==> src/rtl/chess_pkg.sv <==
// chess_pkg: shared move encoding, piece/colour codes and merger FSM states
package chess_pkg;
  localparam int MOVE_W = 19;
  localparam logic [MOVE_W-1:0] PVOID = '0;
  localparam int FROM_LSB = 13;
  localparam int TO_LSB = 7;
  localparam int PIECE_LSB = 4;
  localparam int COLOUR_LSB = 3;
  localparam int PROMO_LSB = 0;
  typedef enum logic [2:0] {P_NONE, P_PAWN, P_KNIGHT, P_BISHOP, P_ROOK, P_QUEEN, P_KING} piece_t;
  typedef enum logic {WHITE, BLACK} colour_t;
  typedef enum logic {SCAN, DRAIN} ms_state_t;
endpackage

==> src/rtl/rr_arbiter.sv <==
// rr_arbiter: round-robin grant, first requester at or above ptr with wrap
module rr_arbiter #(
  parameter int N = 8,
  parameter int W = $clog2(N)
) (
  input  logic [N-1:0] req,
  input  logic [W-1:0] ptr,
  output logic [N-1:0] grant,
  output logic [W-1:0] idx,
  output logic         any
);
  logic [N-1:0] rot;
  logic [W:0] s;
  always_comb begin
    rot = N'({req, req} >> ptr);
    s = '0;
    any = 1'b0;
    for (int j = N - 1; j >= 0; j--)
      if (rot[j]) begin
        s = (W+1)'(ptr) + (W+1)'(j);
        any = 1'b1;
      end
    idx = s >= (W+1)'(N) ? W'(s - (W+1)'(N)) : W'(s);
    grant = any ? N'(1) << idx : '0;
  end
endmodule

==> src/rtl/move_stream_merger.sv <==
// move_stream_merger: round-robin merge of column FIFO move words into one move stream
module move_stream_merger #(
  parameter int N_COL = 8,
  parameter int MOVES_PER_WORD = 8,
  parameter int MOVE_W = chess_pkg::MOVE_W,
  parameter int WORD_W = 160,
  parameter int CNT_W = 16,
  parameter int CH_W = $clog2(N_COL)
) (
  input  logic                    clk,
  input  logic                    reset,
  input  logic [N_COL*WORD_W-1:0] fifo_out,
  input  logic [N_COL-1:0]        fifo_empty,
  output logic [N_COL-1:0]        rden,
  input  logic [N_COL-1:0]        col_done,
  output logic [MOVE_W-1:0]       mv_data,
  output logic [CH_W-1:0]         mv_src,
  output logic                    mv_valid,
  input  logic                    mv_ready,
  output logic [CNT_W-1:0]        mv_count,
  output logic                    all_done
);
  import chess_pkg::*;
  localparam int PW = MOVES_PER_WORD * MOVE_W;
  localparam int SW = $clog2(MOVES_PER_WORD);
  ms_state_t state;
  logic [CH_W-1:0] ptr, gidx;
  logic [N_COL-1:0] grant;
  logic gany, acc, unused;
  logic [PW-1:0] word, in_word;
  logic [PW-1:0] heads [N_COL];
  logic [MOVES_PER_WORD-1:0] mask, in_mask, nxt_mask;
  logic [MOVE_W-1:0] slot [MOVES_PER_WORD];
  logic [SW-1:0] sel;
  rr_arbiter #(.N(N_COL), .W(CH_W)) u_arb (
    .req(~fifo_empty),
    .ptr(ptr),
    .grant(grant),
    .idx(gidx),
    .any(gany)
  );
  always_comb begin
    unused = ^fifo_out;
    for (int c = 0; c < N_COL; c++) heads[c] = fifo_out[c*WORD_W +: PW];
    in_word = heads[gidx];
    sel = '0;
    for (int k = MOVES_PER_WORD - 1; k >= 0; k--) begin
      slot[k] = word[PW-1-k*MOVE_W -: MOVE_W];
      in_mask[k] = in_word[PW-1-k*MOVE_W -: MOVE_W] != PVOID;
      if (mask[k]) sel = SW'(k);
    end
    mv_valid = state == DRAIN && |mask;
    mv_data = mv_valid ? slot[sel] : '0;
    acc = mv_valid && mv_ready;
    nxt_mask = acc ? mask & ~(MOVES_PER_WORD'(1) << sel) : mask;
    // pops happen only while scanning and never in a reset cycle
    rden = state == SCAN && !reset ? grant : '0;
  end
  always_ff @(posedge clk)
    if (reset) begin
      state <= SCAN;
      ptr <= '0;
      word <= '0;
      mask <= '0;
      mv_src <= '0;
      mv_count <= '0;
      all_done <= 1'b0;
    end else if (state == SCAN) begin
      if (&col_done && &fifo_empty) all_done <= 1'b1;
      if (gany) begin
        word <= in_word;
        mask <= in_mask;
        mv_src <= gidx;
        ptr <= gidx == CH_W'(N_COL - 1) ? '0 : gidx + 1'b1;
        state <= DRAIN;
      end
    end else begin
      mask <= nxt_mask;
      if (acc && !(&mv_count)) mv_count <= mv_count + 1'b1;
      if (nxt_mask == '0) state <= SCAN;
    end
endmodule

==> config.mk <==
export PLATFORM = ihp-sg13g2
export DESIGN_NAME = move_stream_merger
export DESIGN_NICKNAME = d
export VERILOG_FILES = /design/src/rtl/chess_pkg.sv /design/src/rtl/rr_arbiter.sv /design/src/rtl/move_stream_merger.sv
export SDC_FILE = /design/constraint.sdc
export NUM_CORES = 1
export LEC_CHECK = 0
export BUFFER_PORTS_ARGS = -buffer_cell sg13g2_buf_2
export CAP_MARGIN = 30
export CORE_AREA = 24 24 441 444
export DETAILED_ROUTE_END_ITERATION = 8
export DIE_AREA = 0 0 465 468
export PLACE_DENSITY_LB_ADDON = 0.05
export SYNTH_ARGS = -nofsm -noshare
export SYNTH_HDL_FRONTEND = slang
export SYNTH_HIERARCHICAL = 1
export SYNTH_SLANG_ARGS = --single-unit
==> constraint.sdc <==
create_clock -name clk -period 3.4 [get_ports clk]
set_clock_uncertainty 0.1 [all_clocks]
set_input_delay 0.17 -clock clk [delete_from_list [all_inputs] [get_ports clk]]
set_output_delay 0.17 -clock clk [all_outputs]
set_load 0.1 [all_outputs]
==> ihp-sg13g2_excerpts/config.mk <==
# From ihp-sg13g2/config.mk (excerpt)
# A value set with ?= is a default, which the design's own settings replace.
export DONT_USE_CELLS += \
sg13g2_lgcp_1 \
sg13g2_sighold \
sg13g2_slgcp_1 \
sg13g2_dfrbp_2
export CORE_MARGIN ?= 17.5
export PLACE_DENSITY ?= 0.65
export MIN_ROUTING_LAYER    ?= Metal2
export MAX_ROUTING_LAYER    ?= Metal5
==> ihp-sg13g2_excerpts/tech.lef <==
# From ihp-sg13g2/lef/sg13g2_tech.lef (excerpt)
LAYER Metal2
  TYPE ROUTING ;
  DIRECTION VERTICAL ;
  PITCH 0.48 ;
  WIDTH 0.20 ;
END Metal2
LAYER Metal3
  TYPE ROUTING ;
  DIRECTION HORIZONTAL ;
  PITCH 0.42 ;
  WIDTH 0.20 ;
END Metal3
LAYER Metal4
  TYPE ROUTING ;
  DIRECTION VERTICAL ;
  PITCH 0.48 ;
  WIDTH 0.20 ;
END Metal4
LAYER Metal5
  TYPE ROUTING ;
  DIRECTION HORIZONTAL ;
  PITCH 0.42 ;
  WIDTH 0.20 ;
END Metal5
# From ihp-sg13g2/lef/sg13g2_stdcell.lef (excerpt)
SITE CoreSite
  CLASS CORE ;
  SIZE 0.48 BY 3.78 ;
END CoreSite
==> ihp-sg13g2_excerpts/setRC.tcl <==
# From ihp-sg13g2/setRC.tcl (excerpt)
# kohm/um and pF/um, for estimates until the routed wires are extracted.
set_layer_rc -layer Metal2 -resistance 2.53519E-03 -capacitance 1.69121E-04
set_layer_rc -layer Metal3 -resistance 1.54329E-03 -capacitance 1.82832E-04
set_layer_rc -layer Metal4 -resistance 6.31424E-04 -capacitance 1.66454E-04
set_layer_rc -layer Metal5 -resistance 6.84051E-04 -capacitance 8.57431E-05
set_wire_rc -signal -resistance 2.07259E-03 -capacitance 1.73072E-04
set_wire_rc -clock -resistance 2.48603E-03 -capacitance 1.44812E-04
==> ihp-sg13g2_excerpts/cells.lib <==
/* Excerpt of the cell library that the flow read, with its values unchanged. It holds, for a
   selection of cell families, the type with the most instances after synthesis of the first run. It
   also covers part of the worst setup path after layout of the first run. Some of that path's arcs
   have their delay table, with only the index points near the path's slews and loads. Where several
   tables fit an arc's edges, the slowest sets its delay; tables that set no delay on this path are
   left out. Further tables are examples, with their first few index points only. Everything else is
   left out. */
/* ihp-sg13g2/lib/sg13g2_stdcell_typ_1p20V_25C.lib */
library (sg13g2_stdcell_typ_1p20V_25C) {
  delay_model : table_lookup;
  capacitive_load_unit (1,pf);
  leakage_power_unit : "1pW";
  time_unit : "1ns";
  voltage_unit : "1V";
  nom_temperature : 25;
  nom_voltage : 1.2;
  operating_conditions (sg13g2_stdcell_typ_1p20V_25C) {
    process : 1;
    temperature : 25;
    voltage : 1.2;
  }
  power_lut_template (POWER_7x7ds1) {
    variable_1 : input_transition_time;
    variable_2 : total_output_net_capacitance;
  }
  lu_table_template (TIMING_DELAY_7x7ds1) {
    variable_1 : input_net_transition;
    variable_2 : total_output_net_capacitance;
  }
  power_lut_template (passive_POWER_7x1ds1) {
    variable_1 : input_transition_time;
  }
  cell (sg13g2_a22oi_1) {
    area : 10.8486;
    pin (Y) {
      direction : "output";
      function : "!((A1*A2)+(B1*B2))";
      timing () {
        related_pin : "A2";
        timing_sense : negative_unate;
        timing_type : combinational;
        when : "(A1 * B1)";
        cell_fall (TIMING_DELAY_7x7ds1) {
          index_1 ("0.0186, 0.0966, 0.174");
          index_2 ("0.001, 0.0234");
          values ( \
            "0.0483823, 0.143352", \
            "0.0785711, 0.180684", \
            "0.0991092, 0.213344" \
          );
        }
      }
    }
    pin (A1) {
      direction : "input";
      capacitance : 0.00310361;
      rise_capacitance : 0.00308057;
      fall_capacitance : 0.00312665;
    }
    pin (A2) {
      direction : "input";
      capacitance : 0.00309569;
      rise_capacitance : 0.00314706;
      fall_capacitance : 0.00304433;
    }
    pin (B1) {
      direction : "input";
      capacitance : 0.00303787;
      rise_capacitance : 0.00317505;
      fall_capacitance : 0.0029007;
    }
    pin (B2) {
      direction : "input";
      capacitance : 0.00301539;
      rise_capacitance : 0.00307879;
      fall_capacitance : 0.002952;
    }
  }
  cell (sg13g2_buf_8) {
    area : 23.5872;
    pin (X) {
      direction : "output";
      function : "A";
      timing () {
        related_pin : "A";
        timing_sense : positive_unate;
        timing_type : combinational;
        cell_rise (TIMING_DELAY_7x7ds1) {
          index_1 ("0.0186, 0.0966, 0.174");
          index_2 ("0.001, 0.1872, 0.312");
          values ( \
            "0.0558704, 0.128711, 0.172578", \
            "0.0936785, 0.167695, 0.211413", \
            "0.118276, 0.194256, 0.23788" \
          );
        }
      }
    }
    pin (A) {
      direction : "input";
      capacitance : 0.00856578;
      rise_capacitance : 0.00870885;
      fall_capacitance : 0.00842272;
    }
  }
  cell (sg13g2_dfrbpq_1) {
    area : 48.9888;
    cell_leakage_power : 510.516;
    pin (Q) {
      direction : "output";
      function : "IQ";
    }
    pin (CLK) {
      direction : "input";
      capacitance : 0.00276968;
      rise_capacitance : 0.00296935;
      fall_capacitance : 0.00253673;
      internal_power () {
        rise_power (passive_POWER_7x1ds1) {
          index_1 ("0.0186, 0.0966");
          values ( \
            "0.0110468, 0.0106605" \
          );
        }
      }
    }
    pin (D) {
      direction : "input";
      capacitance : 0.00141962;
      rise_capacitance : 0.00140953;
      fall_capacitance : 0.00142972;
    }
    pin (RESET_B) {
      direction : "input";
      capacitance : 0.00508666;
      rise_capacitance : 0.00509659;
      fall_capacitance : 0.00507838;
    }
    ff (IQ,IQN) {
      clear : "RESET_B'";
      clocked_on : "CLK";
      next_state : "D";
    }
  }
  cell (sg13g2_dfrbpq_2) {
    area : 50.8032;
    pin (Q) {
      direction : "output";
      function : "IQ";
      timing () {
        related_pin : "CLK";
        timing_sense : non_unate;
        timing_type : rising_edge;
        cell_rise (TIMING_DELAY_7x7ds1) {
          index_1 ("0.0186, 0.0966");
          index_2 ("0.001, 0.0468, 0.078");
          values ( \
            "0.167479, 0.239245, 0.282804", \
            "0.205028, 0.276785, 0.320311" \
          );
        }
      }
    }
    pin (CLK) {
      direction : "input";
      capacitance : 0.00277906;
      rise_capacitance : 0.00297907;
      fall_capacitance : 0.00254571;
    }
    pin (D) {
      direction : "input";
      capacitance : 0.00142328;
      rise_capacitance : 0.00141333;
      fall_capacitance : 0.00143324;
    }
    pin (RESET_B) {
      direction : "input";
      capacitance : 0.00513072;
      rise_capacitance : 0.00514108;
      fall_capacitance : 0.00512209;
    }
    ff (IQ,IQN) {
      clear : "RESET_B'";
      clocked_on : "CLK";
      next_state : "D";
    }
  }
  cell (sg13g2_inv_8) {
    area : 18.144;
    pin (Y) {
      direction : "output";
      function : "!(A)";
      timing () {
        related_pin : "A";
        timing_sense : negative_unate;
        timing_type : combinational;
        cell_rise (TIMING_DELAY_7x7ds1) {
          index_1 ("0.0186, 0.0966, 0.174");
          index_2 ("0.001, 0.1872, 0.312");
          values ( \
            "0.0163317, 0.0846279, 0.12808", \
            "0.0300496, 0.127015, 0.172225", \
            "0.0366033, 0.160663, 0.211124" \
          );
        }
      }
    }
    pin (A) {
      direction : "input";
      capacitance : 0.0224507;
      rise_capacitance : 0.0228521;
      fall_capacitance : 0.0220493;
    }
  }
  cell (sg13g2_mux4_1) {
    area : 38.1024;
    cell_leakage_power : 464.975;
    pin (X) {
      direction : "output";
      function : "(A0*(!S0*!S1))+(A1*(S0*!S1))+(A2*(!S0*S1))+(A3*(S0*S1))";
      internal_power () {
        related_pin : "S1";
        rise_power (POWER_7x7ds1) {
          index_1 ("0.0186, 0.0966");
          index_2 ("0.001, 0.0234");
          values ( \
            "0.00743647, 0.00773567", \
            "0.00772987, 0.00809227" \
          );
        }
      }
    }
    pin (A0) {
      direction : "input";
      capacitance : 0.0027824;
      rise_capacitance : 0.00282588;
      fall_capacitance : 0.00273892;
    }
    pin (A1) {
      direction : "input";
      capacitance : 0.00275974;
      rise_capacitance : 0.00280055;
      fall_capacitance : 0.00271894;
    }
    pin (A2) {
      direction : "input";
      capacitance : 0.00278105;
      rise_capacitance : 0.0028228;
      fall_capacitance : 0.0027393;
    }
    pin (A3) {
      direction : "input";
      capacitance : 0.00284281;
      rise_capacitance : 0.00288339;
      fall_capacitance : 0.00280222;
    }
    pin (S0) {
      direction : "input";
      capacitance : 0.00824878;
      rise_capacitance : 0.00983066;
      fall_capacitance : 0.0066669;
    }
    pin (S1) {
      direction : "input";
      capacitance : 0.00501805;
      rise_capacitance : 0.0050733;
      fall_capacitance : 0.0049628;
    }
  }
  cell (sg13g2_nor2_1) {
    area : 7.2576;
    cell_leakage_power : 82.9235;
    pin (Y) {
      direction : "output";
      function : "!(A+B)";
    }
    pin (A) {
      direction : "input";
      capacitance : 0.00304068;
      rise_capacitance : 0.00301218;
      fall_capacitance : 0.00306918;
    }
    pin (B) {
      direction : "input";
      capacitance : 0.00291906;
      rise_capacitance : 0.00299277;
      fall_capacitance : 0.00284534;
    }
  }
  cell (sg13g2_nor2b_1) {
    area : 9.072;
    pin (Y) {
      direction : "output";
      function : "!(A+!B_N)";
      timing () {
        related_pin : "A";
        timing_sense : negative_unate;
        timing_type : combinational;
        cell_rise (TIMING_DELAY_7x7ds1) {
          index_1 ("0.0186, 0.0966");
          index_2 ("0.001, 0.0234");
          values ( \
            "0.035322, 0.168088", \
            "0.0582541, 0.20336" \
          );
        }
      }
    }
    pin (A) {
      direction : "input";
      capacitance : 0.00292348;
      rise_capacitance : 0.00299738;
      fall_capacitance : 0.00284958;
    }
    pin (B_N) {
      direction : "input";
      capacitance : 0.00226593;
      rise_capacitance : 0.00229613;
      fall_capacitance : 0.00223574;
    }
  }
}
==> Cells and area after synthesis of the first run, for the excerpt's cell types <==
{ "synth_cells_by_type": {"columns": ["lib_cell", "count", "total_area_um2"], "rows": [
  ["nor2_1", 350, 2540.2],
  ["mux4_1", 304, 11583.1],
  ["dfrbpq_1", 184, 9013.9],
  ["buf_8", 28, 660.4],
  ["a22oi_1", 25, 271.2],
  ["nor2b_1", 13, 117.9],
  ["other types (38)", 972, 12058.5],
  ["all cells", 1876, 36245.3]
]} }

==> Worst setup path after layout of the first run, arc by arc <==
With extracted wires. A load is pins plus wire; the timer also models wire resistance, so a delay can differ from the table's value at that load.
{ "layout_launch": {"path_kind": "register -> register", "launch_clk_at_ns": 0.3054} }
{ "layout_path_arcs": {"columns": ["lib_cell", "arc", "edge_in_out", "wire_delay_in_ns", "input_slew_ns", "load_cap_pF", "arc_delay_ns"], "rows": [
  ["dfrbpq_2", "CLK -> Q", "rise -> rise", 0.0000, 0.0259, 0.0370, 0.2269],
  ["buf_8", "A -> X", "rise -> rise", 0.0009, 0.0854, 0.0434, 0.1047],
  ["buf_1", "A -> X", "rise -> rise", 0.0011, 0.0363, 0.0181, 0.1075],
  ["mux2_1", "S -> X", "rise -> fall", 0.0001, 0.0815, 0.0172, 0.2130],
  ["nor2b_1", "A -> Y", "fall -> rise", 0.0001, 0.0775, 0.0052, 0.0796],
  ["a22oi_1", "A2 -> Y", "rise -> fall", 0.0001, 0.0698, 0.0149, 0.1300],
  ["a22oi_1", "A2 -> Y", "fall -> rise", 0.0004, 0.1116, 0.0061, 0.1259],
  ["nand2b_1", "A_N -> Y", "rise -> rise", 0.0001, 0.0897, 0.0074, 0.1013],
  ["a21oi_2", "A1 -> Y", "rise -> fall", 0.0001, 0.0482, 0.0259, 0.1024],
  ["inv_8", "A -> Y", "fall -> rise", 0.0002, 0.0945, 0.1960, 0.1154],
  ["buf_8", "A -> X", "rise -> rise", 0.0144, 0.1152, 0.0898, 0.1315],
  ["buf_2", "A -> X", "rise -> rise", 0.0031, 0.0599, 0.0422, 0.1392],
  ["buf_1", "A -> X", "rise -> rise", 0.0007, 0.0950, 0.0553, 0.2362],
  ["mux4_1", "S1 -> X", "rise -> fall", 0.0025, 0.2298, 0.0109, 0.2090],
  ["mux2_1", "A1 -> X", "fall -> fall", 0.0002, 0.0625, 0.0251, 0.1939],
  ["nor4_1", "B -> Y", "fall -> rise", 0.0009, 0.0956, 0.0088, 0.2292],
  ["buf_2", "A -> X", "rise -> rise", 0.0001, 0.2052, 0.0045, 0.1303],
  ["and3_1", "C -> X", "rise -> rise", 0.0000, 0.0301, 0.0228, 0.1801],
  ["a221oi_1", "A1 -> Y", "rise -> fall", 0.0008, 0.1071, 0.0018, 0.0948]
]} }
{ "layout_path_end": {"t_arrival_ns": 3.1820, "required_ns": 3.4750, "slack_ns": 0.2929} }

==> impl_metrics.xml, run 1 <==
<?xml version="1.0" encoding="UTF-8"?>
<metrics>
  <group name="status">
    <metric name="status" unit="">finished, violations left</metric>
    <metric name="failed_checks" unit="">max-fanout violations</metric>
  </group>
  <group name="sta">
    <metric name="post-route-min-period" unit="ns">3.11</metric>
    <metric name="report.final.slew_viol_count" unit="">0</metric>
    <metric name="final-hold-violation-count" unit="">0</metric>
    <metric name="rsz0062_at_grt" unit="">false</metric>
    <metric name="hold-worst-slack" unit="ns">0.158</metric>
    <metric name="pins_over_their_fanout_limit" unit="">1</metric>
    <metric name="finalSetupViolCount" unit="">0</metric>
    <metric name="timing.final.crit_share" unit="%">91.4</metric>
    <metric name="relSlewSlack" unit="%">77.6</metric>
    <metric name="fmaxAchievable" unit="MHz">322</metric>
    <metric name="timing_worst_slew_pin_value" unit="ns">0.563</metric>
  </group>
  <group name="die">
    <metric name="starting_density" unit="%">20.9</metric>
    <metric name="floorplan.io_pins" unit="">1347</metric>
    <metric name="die_w" unit="µm">465</metric>
    <metric name="row_count" unit="">110</metric>
    <metric name="tap_count" unit="">0</metric>
    <metric name="design.core.area" unit="µm²">173000</metric>
    <metric name="die_height" unit="µm">468</metric>
    <metric name="die_area" unit="µm²">218000</metric>
  </group>
  <group name="synth">
    <metric name="seq_area_frac_synth" unit="%">24.9</metric>
    <metric name="synth_top_flop_cell" unit="">dfrbpq_1</metric>
    <metric name="synthDominantAreaCellType" unit="">mux4_1</metric>
    <metric name="synth.top_cells.by_area" unit="">mux4_1, dfrbpq_1, mux2_1</metric>
    <metric name="ys_ff_latch" unit="">184</metric>
    <metric name="synthesis.area_per_instance" unit="µm²">19.3</metric>
    <metric name="yosys.area.top_type_share" unit="%">32.0</metric>
    <metric name="synthesis.yosys.warnings" unit="">4</metric>
    <metric name="synth_area" unit="µm²">36200</metric>
    <metric name="synth_cells" unit="">1876</metric>
    <metric name="yosys_cell_types" unit="">44</metric>
  </group>
  <group name="grt">
    <metric name="grtUsageTotal" unit="%">11.3</metric>
    <metric name="grt.overflow.total" unit="">0</metric>
    <metric name="grt_pass1_wl" unit="mm">254</metric>
    <metric name="initial_antenna_violation_count" unit="">13</metric>
    <metric name="grt_pass1_vias" unit="">24639</metric>
    <metric name="grt_start_max_net_pins" unit="">17</metric>
  </group>
  <group name="clock_network">
    <metric name="cts-root-buf" unit="">buf_16</metric>
    <metric name="clock_latency" unit="ns">0.31</metric>
    <metric name="tritoncts" unit="">built</metric>
    <metric name="cts.reportedPaths.clkPinSlew" unit="ns">0.03</metric>
    <metric name="clock_sinks" unit="">184</metric>
    <metric name="clock_tree.buffer_depth" unit="">3</metric>
    <metric name="cts_inserted_buffers" unit="">49</metric>
    <metric name="cts_htree_levels" unit="">5</metric>
  </group>
  <group name="critical_path">
    <metric name="worst_path_cell_chain" unit="">buf_8 -&gt; buf_1 -&gt; mux2_1 -&gt; nor2b_1 -&gt; a22oi_1 -&gt; a22oi_1 -&gt; nand2b_1 -&gt; a21oi_2 -&gt; inv_8 -&gt; buf_8 -&gt; buf_2 -&gt; buf_1 -&gt; mux4_1 -&gt; mux2_1 -&gt; nor4_1 -&gt; buf_2 -&gt; and3_1 -&gt; a221oi_1</metric>
    <metric name="slowest_delay" unit="ns">0.24</metric>
    <metric name="critical-path-top-delay-family" unit="">buffers and inverters</metric>
    <metric name="cp_num_buf_inv" unit="">7</metric>
    <metric name="worstSetupEndpointType" unit="">flop</metric>
    <metric name="r2r-start" unit="">ptr[1]</metric>
    <metric name="start_kind" unit="">flop</metric>
    <metric name="rr_endpoint" unit="">mask[3]</metric>
    <metric name="worst-setup-path-type" unit="">reg2reg</metric>
    <metric name="critical_path_arrival" unit="ns">3.18</metric>
    <metric name="reg2reg_setup_slack" unit="ns">0.29</metric>
    <metric name="worst_ep_required_time" unit="ns">3.47</metric>
    <metric name="r2r_cells" unit="">18</metric>
    <metric name="timing.critical_path.fanout_max" unit="">8</metric>
    <metric name="slowest_stage" unit="">buf_1</metric>
  </group>
  <group name="drt">
    <metric name="firstDrtPassIters" unit="">5</metric>
    <metric name="finalWirelength" unit="mm">196</metric>
    <metric name="detail_route.iter0.violations" unit="">1095</metric>
    <metric name="routed-via-count" unit="">21624</metric>
    <metric name="drtAntennaViolNets" unit="">0</metric>
    <metric name="drt-vias-per-instance" unit="">5.96</metric>
    <metric name="post_drt_wl_per_cell" unit="µm">54.1</metric>
    <metric name="drc" unit="">0</metric>
  </group>
  <group name="place">
    <metric name="placedCellCount" unit="">3558</metric>
    <metric name="place_congestion" unit="">0.671</metric>
    <metric name="io_buffers" unit="">1282</metric>
    <metric name="placed_cell_area" unit="µm²">50400</metric>
    <metric name="dpl.hpwl" unit="mm">179</metric>
  </group>
  <group name="finish">
    <metric name="num-nets-final" unit="">4922</metric>
    <metric name="fillerInstances" unit="">11782</metric>
    <metric name="ratio_of_cells_with_drive_above_1_in_the_final_layout" unit="%">41.3</metric>
    <metric name="finish.utilization" unit="%">30.7</metric>
    <metric name="finish.instance_area" unit="µm²">53200</metric>
    <metric name="layoutNonFillerInstCount" unit="">3630</metric>
    <metric name="layout-area-overhead-vs-synth" unit="%">46.7</metric>
  </group>
  <group name="power">
    <metric name="power_leakage" unit="nW">7820</metric>
    <metric name="power_density" unit="nW/µm²">388</metric>
    <metric name="vdd_ir_drop_max" unit="mV">5.63</metric>
  </group>
  <group name="hold_path">
    <metric name="hold_path_startpoint" unit="">reset</metric>
    <metric name="min-delay-path-class" unit="">in2reg</metric>
    <metric name="hold_path_endpoint" unit="">mask[4]</metric>
    <metric name="whs_path_depth" unit="">5</metric>
  </group>
  <group name="run">
    <metric name="cap_violations" unit="">0</metric>
  </group>
</metrics>
-- cells in the mapped netlist, types with 2 or more instances --
| cell | n |
|---|---|
| nand3b_1 | 3 |
| nand2_2 | 3 |
| buf_16 | 7 |
| nor3_2 | 3 |
| xor2_1 | 9 |
| buf_4 | 61 |
| nor3_1 | 161 |
| nand2b_1 | 23 |
| nand4_1 | 9 |
| buf_1 | 58 |
| mux2_2 | 2 |
| a21o_1 | 9 |
| or2_1 | 10 |
| a21oi_1 | 38 |
| and4_1 | 5 |
| nor2_1 | 350 |
| xnor2_1 | 7 |
| nor4_2 | 2 |
| a221oi_1 | 11 |
| nor4_1 | 43 |
| nand3_1 | 19 |
| a22oi_1 | 25 |
| dfrbpq_1 | 184 |
| a21oi_2 | 4 |
| o21ai_1 | 43 |
| and3_1 | 7 |
| nand2_1 | 39 |
| inv_2 | 2 |
| nand2b_2 | 2 |
| mux4_1 | 304 |
| mux2_1 | 278 |
| inv_1 | 43 |
| buf_8 | 28 |
| buf_2 | 44 |
| and2_1 | 19 |
| nor2b_1 | 13 |
-- metal layers --
layer | GRT usage (%) | wire, µm | share of wire [%] | vias up
Metal4 | 0.0736 | 2110 | 1.1 | 28
Metal2 | 25.6 | 99200 | 50 | 10356
Metal3 | 19.9 | 95000 | 48 | 297
Metal1 | - | - | - | 10943
Metal5 | 0 | 248 | 0.13 | -
-- sequential cells by signal, summed over array words and instances, names as in the netlist --
signal	flops
slot	152
all_done	1
ptr	3
state	1
mask	8
mv_src	3
mv_count	16
-- cell families after synthesis --
logic type | synth area share (%)
mux | 46.0
simple gates | 16.6
xor+xnor | 0.641
flops | 24.9
other cells | 0.0200
buf+inv | 8.16
compound gates | 3.69
-- worst register-to-register path: stages, from the launching register on --
cell      delay (ns)
dfrbpq_2        0.23
buf_8           0.11
buf_1           0.11
mux2_1          0.21
nor2b_1         0.08
a22oi_1         0.13
a22oi_1         0.13
nand2b_1        0.10
a21oi_2         0.10
inv_8           0.12
buf_8           0.15
buf_2           0.14
buf_1           0.24
mux4_1          0.21
mux2_1          0.19
nor4_1          0.23
buf_2           0.13
and3_1          0.18
a221oi_1        0.10
-- worst max-delay path by stage --
| stage | start | end | slack [ns] | depth (start not counted) |
|---|---|---|---|---|
| finish | ptr[1] | mask[3] | 0.29 | 18 |
| global route | ptr[1] | mask[0] | 0.002 | 21 |
| CTS | ptr[0] | mask[0] | 0.01 | 19 |
| detailed placement | ptr[2] | mask[0] | -0.33 | 19 |
| global placement | ptr[2] | mask[7] | -0.21 | 19 |
| floorplan | ptr[2] | mask[3] | 0.90 | 17 |
-- cell type report --
class	instances	area (µm²)	area share, %
Sequential cell	184	9020	17.0
Tie cell	184	1340	2.51
Antenna cell	1	5.44	0.0102
Clock buffer	49	2220	4.18
Clock inverter	8	43.5	0.0819
Multi-Input combinational cell	1446	24400	45.8
Timing Repair Buffer	1712	15900	29.9
Inverter	46	269	0.505
-- power breakdown --
part	switching, W	internal, W
Clock	0.000871	0.00210
Combinational	0.00611	0.00772
Sequential	0.000225	0.00363
Total	0.00720	0.0134
-- per-stage QoR --
| step | worst slack [ns] | total power, W | setup TNS, ns |
|---|---|---|---|
| 2_1_floorplan | 0.904 | 0.0134 | 0 |
| 3_3_place_gp | -0.214 | 0.0176 | -0.410 |
| 3_5_place_dp | -0.332 | 0.0176 | -1.54 |
| 4_1_cts | 0.0142 | 0.0207 | 0 |
| 5_1_grt | 0.00184 | 0.0219 | 0 |
| 6_report | 0.293 | 0.0207 | 0 |
-- cell usage in the layout, fill, tap and decap left out, drive strengths merged, types with 5 or more instances in the layout --
| master | n |
|---|---|
| nand2 | 42 |
| mux2 | 280 |
| inv | 54 |
| and4 | 5 |
| nand2b | 25 |
| buf | 1759 |
| a21oi | 42 |
| nor4 | 45 |
| tiehi | 184 |
| a21o | 9 |
| nor3 | 164 |
| nand4 | 9 |
| nor2 | 351 |
| xor2 | 9 |
| and3 | 8 |
| o21ai | 43 |
| a22oi | 25 |
| mux4 | 304 |
| xnor2 | 7 |
| or2 | 10 |
| dfrbpq | 184 |
| nand3 | 19 |
| a221oi | 11 |
| nor2b | 14 |
| and2 | 19 |
-- what timing repair did --
action	CTS	global route
hold buffers	2	0
endpoints found under the setup margin	7	7
resized for setup	11	48
pin swaps	3	8
endpoints found under the hold margin	1	0
setup buffers	0	12
Power figures use the tool's default switching activity.
==> run 2: changes to the inputs <==
--- a/config.mk
+++ b/config.mk
@@ -10,7 +10,6 @@
 export CORE_AREA = 24 24 441 444
 export DETAILED_ROUTE_END_ITERATION = 8
 export DIE_AREA = 0 0 465 468
-export PLACE_DENSITY_LB_ADDON = 0.05
 export SYNTH_ARGS = -nofsm -noshare
 export SYNTH_HDL_FRONTEND = slang
 export SYNTH_HIERARCHICAL = 1
==> run 2 against run 1 <==
  * Worst setup slack worse by 0.057 ns
  * Highest routed layer unchanged
  * The flow still finishes with violations (max-fanout violations)
  * Final cell count decreased by 2.9%
  * Largest power group unchanged
  * Critical path depth down 1
  * Critical path type unchanged
  * Die area unchanged
==> impl_metrics.xml, run 2 (synthesis results as in run 1) <==
<?xml version="1.0" encoding="UTF-8"?>
<metrics>
  <group name="drt">
    <metric name="drt-vias-per-instance" unit="">6.45</metric>
    <metric name="drc" unit="">0</metric>
    <metric name="detail_route.iter0.violations" unit="">1653</metric>
    <metric name="post_drt_wl_per_cell" unit="µm">62.1</metric>
    <metric name="finalWirelength" unit="mm">219</metric>
    <metric name="firstDrtPassIters" unit="">5</metric>
    <metric name="routed-via-count" unit="">22718</metric>
    <metric name="drtAntennaViolNets" unit="">0</metric>
  </group>
  <group name="sta">
    <metric name="rsz0062_at_grt" unit="">true</metric>
    <metric name="fin_ws" unit="ns">0.236</metric>
    <metric name="finalSetupViolCount" unit="">0</metric>
    <metric name="final-hold-violation-count" unit="">0</metric>
    <metric name="post-route-min-period" unit="ns">3.16</metric>
    <metric name="fmaxAchievable" unit="MHz">316</metric>
    <metric name="pins_over_their_fanout_limit" unit="">1</metric>
    <metric name="final.setup.tns" unit="ns">0</metric>
    <metric name="report.final.slew_viol_count" unit="">0</metric>
    <metric name="relSlewSlack" unit="%">68.3</metric>
    <metric name="timing_worst_slew_pin_value" unit="ns">0.795</metric>
    <metric name="timing.final.crit_share" unit="%">93.0</metric>
  </group>
  <group name="clock_network">
    <metric name="buffers_inserted_during_post_cts_setup_optimization" unit="">0</metric>
    <metric name="tritoncts" unit="">built</metric>
    <metric name="cts.reportedPaths.clkPinSlew" unit="ns">0.03</metric>
    <metric name="cts-root-buf" unit="">buf_16</metric>
    <metric name="clock_latency" unit="ns">0.31</metric>
    <metric name="cts_inserted_buffers" unit="">49</metric>
    <metric name="clock_sinks" unit="">184</metric>
    <metric name="clock_tree.buffer_depth" unit="">3</metric>
    <metric name="cts_htree_levels" unit="">5</metric>
  </group>
  <group name="place">
    <metric name="placed_cell_area" unit="µm²">49300</metric>
    <metric name="dpl.hpwl" unit="mm">202</metric>
    <metric name="place_congestion" unit="">0.754</metric>
    <metric name="io_buffers" unit="">1282</metric>
    <metric name="dp_slack" unit="ns">-0.0559</metric>
  </group>
  <group name="hold_path">
    <metric name="hold_path_startpoint" unit="">mv_ready</metric>
    <metric name="min-delay-path-class" unit="">in2reg</metric>
  </group>
  <group name="die">
    <metric name="floorplan.io_pins" unit="">1347</metric>
    <metric name="starting_density" unit="%">20.9</metric>
    <metric name="die_height" unit="µm">468</metric>
    <metric name="die_area" unit="µm²">218000</metric>
    <metric name="row_count" unit="">110</metric>
    <metric name="tap_count" unit="">0</metric>
    <metric name="design.core.area" unit="µm²">173000</metric>
    <metric name="die_w" unit="µm">465</metric>
  </group>
  <group name="finish">
    <metric name="fillerInstances" unit="">11647</metric>
    <metric name="num-nets-final" unit="">4801</metric>
    <metric name="largest_register_ff_count" unit="">152</metric>
    <metric name="ratio_of_cells_with_drive_above_1_in_the_final_layout" unit="%">41.8</metric>
    <metric name="mostFrequentLayoutCells" unit="">buf_2, nor2_1, mux4_1, mux2_1, buf_1</metric>
    <metric name="layout-area-overhead-vs-synth" unit="%">43.0</metric>
    <metric name="layout_commonest_cell" unit="">buf_2</metric>
    <metric name="finish.utilization" unit="%">29.9</metric>
    <metric name="finish.instance_area" unit="µm²">51800</metric>
  </group>
  <group name="run">
    <metric name="cap_violations" unit="">0</metric>
  </group>
  <group name="grt">
    <metric name="grtUsageTotal" unit="%">12.5</metric>
    <metric name="grt.overflow.total" unit="">0</metric>
    <metric name="initial_antenna_violation_count" unit="">65</metric>
    <metric name="grt_pass1_vias" unit="">23503</metric>
    <metric name="grt_pass1_wl" unit="mm">274</metric>
    <metric name="grt_start_max_net_pins" unit="">17</metric>
  </group>
  <group name="critical_path">
    <metric name="r2r-start" unit="">ptr[2]</metric>
    <metric name="worst-setup-path-type" unit="">reg2reg</metric>
    <metric name="critPathLaunch" unit="">ptr[2]</metric>
    <metric name="worst_ep_required_time" unit="ns">3.48</metric>
    <metric name="worstSetupEndpointType" unit="">flop</metric>
    <metric name="start_kind" unit="">flop</metric>
    <metric name="timing.critical_path.fanout_max" unit="">8</metric>
    <metric name="critical_path_arrival" unit="ns">3.25</metric>
  </group>
  <group name="power">
    <metric name="vdd_ir_drop_max" unit="mV">8.13</metric>
    <metric name="power_density" unit="nW/µm²">384</metric>
    <metric name="power_leakage" unit="nW">7910</metric>
  </group>
  <group name="status">
    <metric name="status" unit="">finished, violations left</metric>
    <metric name="failed_checks" unit="">max-fanout violations</metric>
  </group>
</metrics>
## run 2: cell types whose count changed in the layout (fill, tap and decap cells not counted), moves of 3 or more
| cell | previous run | this run |
|---|---|---|
| nor4_1 | 34 | 38 |
| mux2_1 | 274 | 277 |
| mux2_2 | 6 | 3 |
| buf_16 | 55 | 51 |
| buf_2 | 1343 | 1348 |
| buf_8 | 37 | 17 |
| nor4_2 | 11 | 7 |
| buf_1 | 298 | 200 |
| antennanp | 1 | 16 |
| buf_4 | 26 | 21 |
## run 2: where the power goes
group | internal (W) | switching, W | total [W]
sequential | 0.00363 | 0.000219 | 0.00385
clock | 0.00210 | 0.000876 | 0.00298
combinational | 0.00708 | 0.00601 | 0.0131
## run 2: layout make-up
type                            count  area, µm²  area share (%)
Tie cell                          184       1340            2.58
Multi-Input combinational cell   1446      24300            46.9
Inverter                           46        259           0.501
Clock buffer                       49       2220            4.29
Sequential cell                   184       9020            17.4
Clock inverter                      8       43.5          0.0840
Antenna cell                       16       87.1           0.168
Timing Repair Buffer             1591      14500            28.0
## run 2: worst paths after layout
check                  end  slack (ns)  depth (start not counted)
hold / removal     mask[2]        0.18                          4
setup reg to reg   mask[2]        0.24                         17
hold reg to reg   all_done        0.19                          2
setup / recovery   mask[2]        0.24                         17
## run 2: layer usage
metal	track usage [%]	wire [µm]
Metal3	22.3	108000
Metal5	0.292	1500
Metal4	1.43	10800
Metal2	26.4	99000
## run 2: worst max-delay path, cell delays in order (launching register included)
cell      delay [ns]
dfrbpq_2        0.25
buf_2           0.17
mux2_2          0.22
and2_1          0.09
nor4_1          0.15
o21ai_1         0.11
a22oi_1         0.12
nand2_2         0.09
inv_2           0.08
buf_8           0.14
buf_2           0.19
buf_1           0.29
mux4_1          0.32
mux2_1          0.22
nor2_1          0.17
nand3_1         0.15
nor2_1          0.11
nor3_1          0.06
## run 2: timing repair
| action | 4_1_cts | 5_1_grt |
|---|---|---|
| pin swaps | 0 | 4 |
| gates resized for setup | 5 | 34 |
| hold buffers | 3 | 0 |
| setup endpoints to repair | 4 | 8 |
| hold endpoints to repair | 3 | 0 |
## run 2: metrics by stage
step	power (W)	instances	hold slack, ns
3_3_place_gp	0.0167	3448	0.183
6_report	0.0199	3524	0.175
4_1_cts	0.0199	3508	0.117
5_1_grt	0.0208	3524	0.166
2_1_floorplan	0.0134	2059	0.177
3_5_place_dp	0.0168	3448	0.179
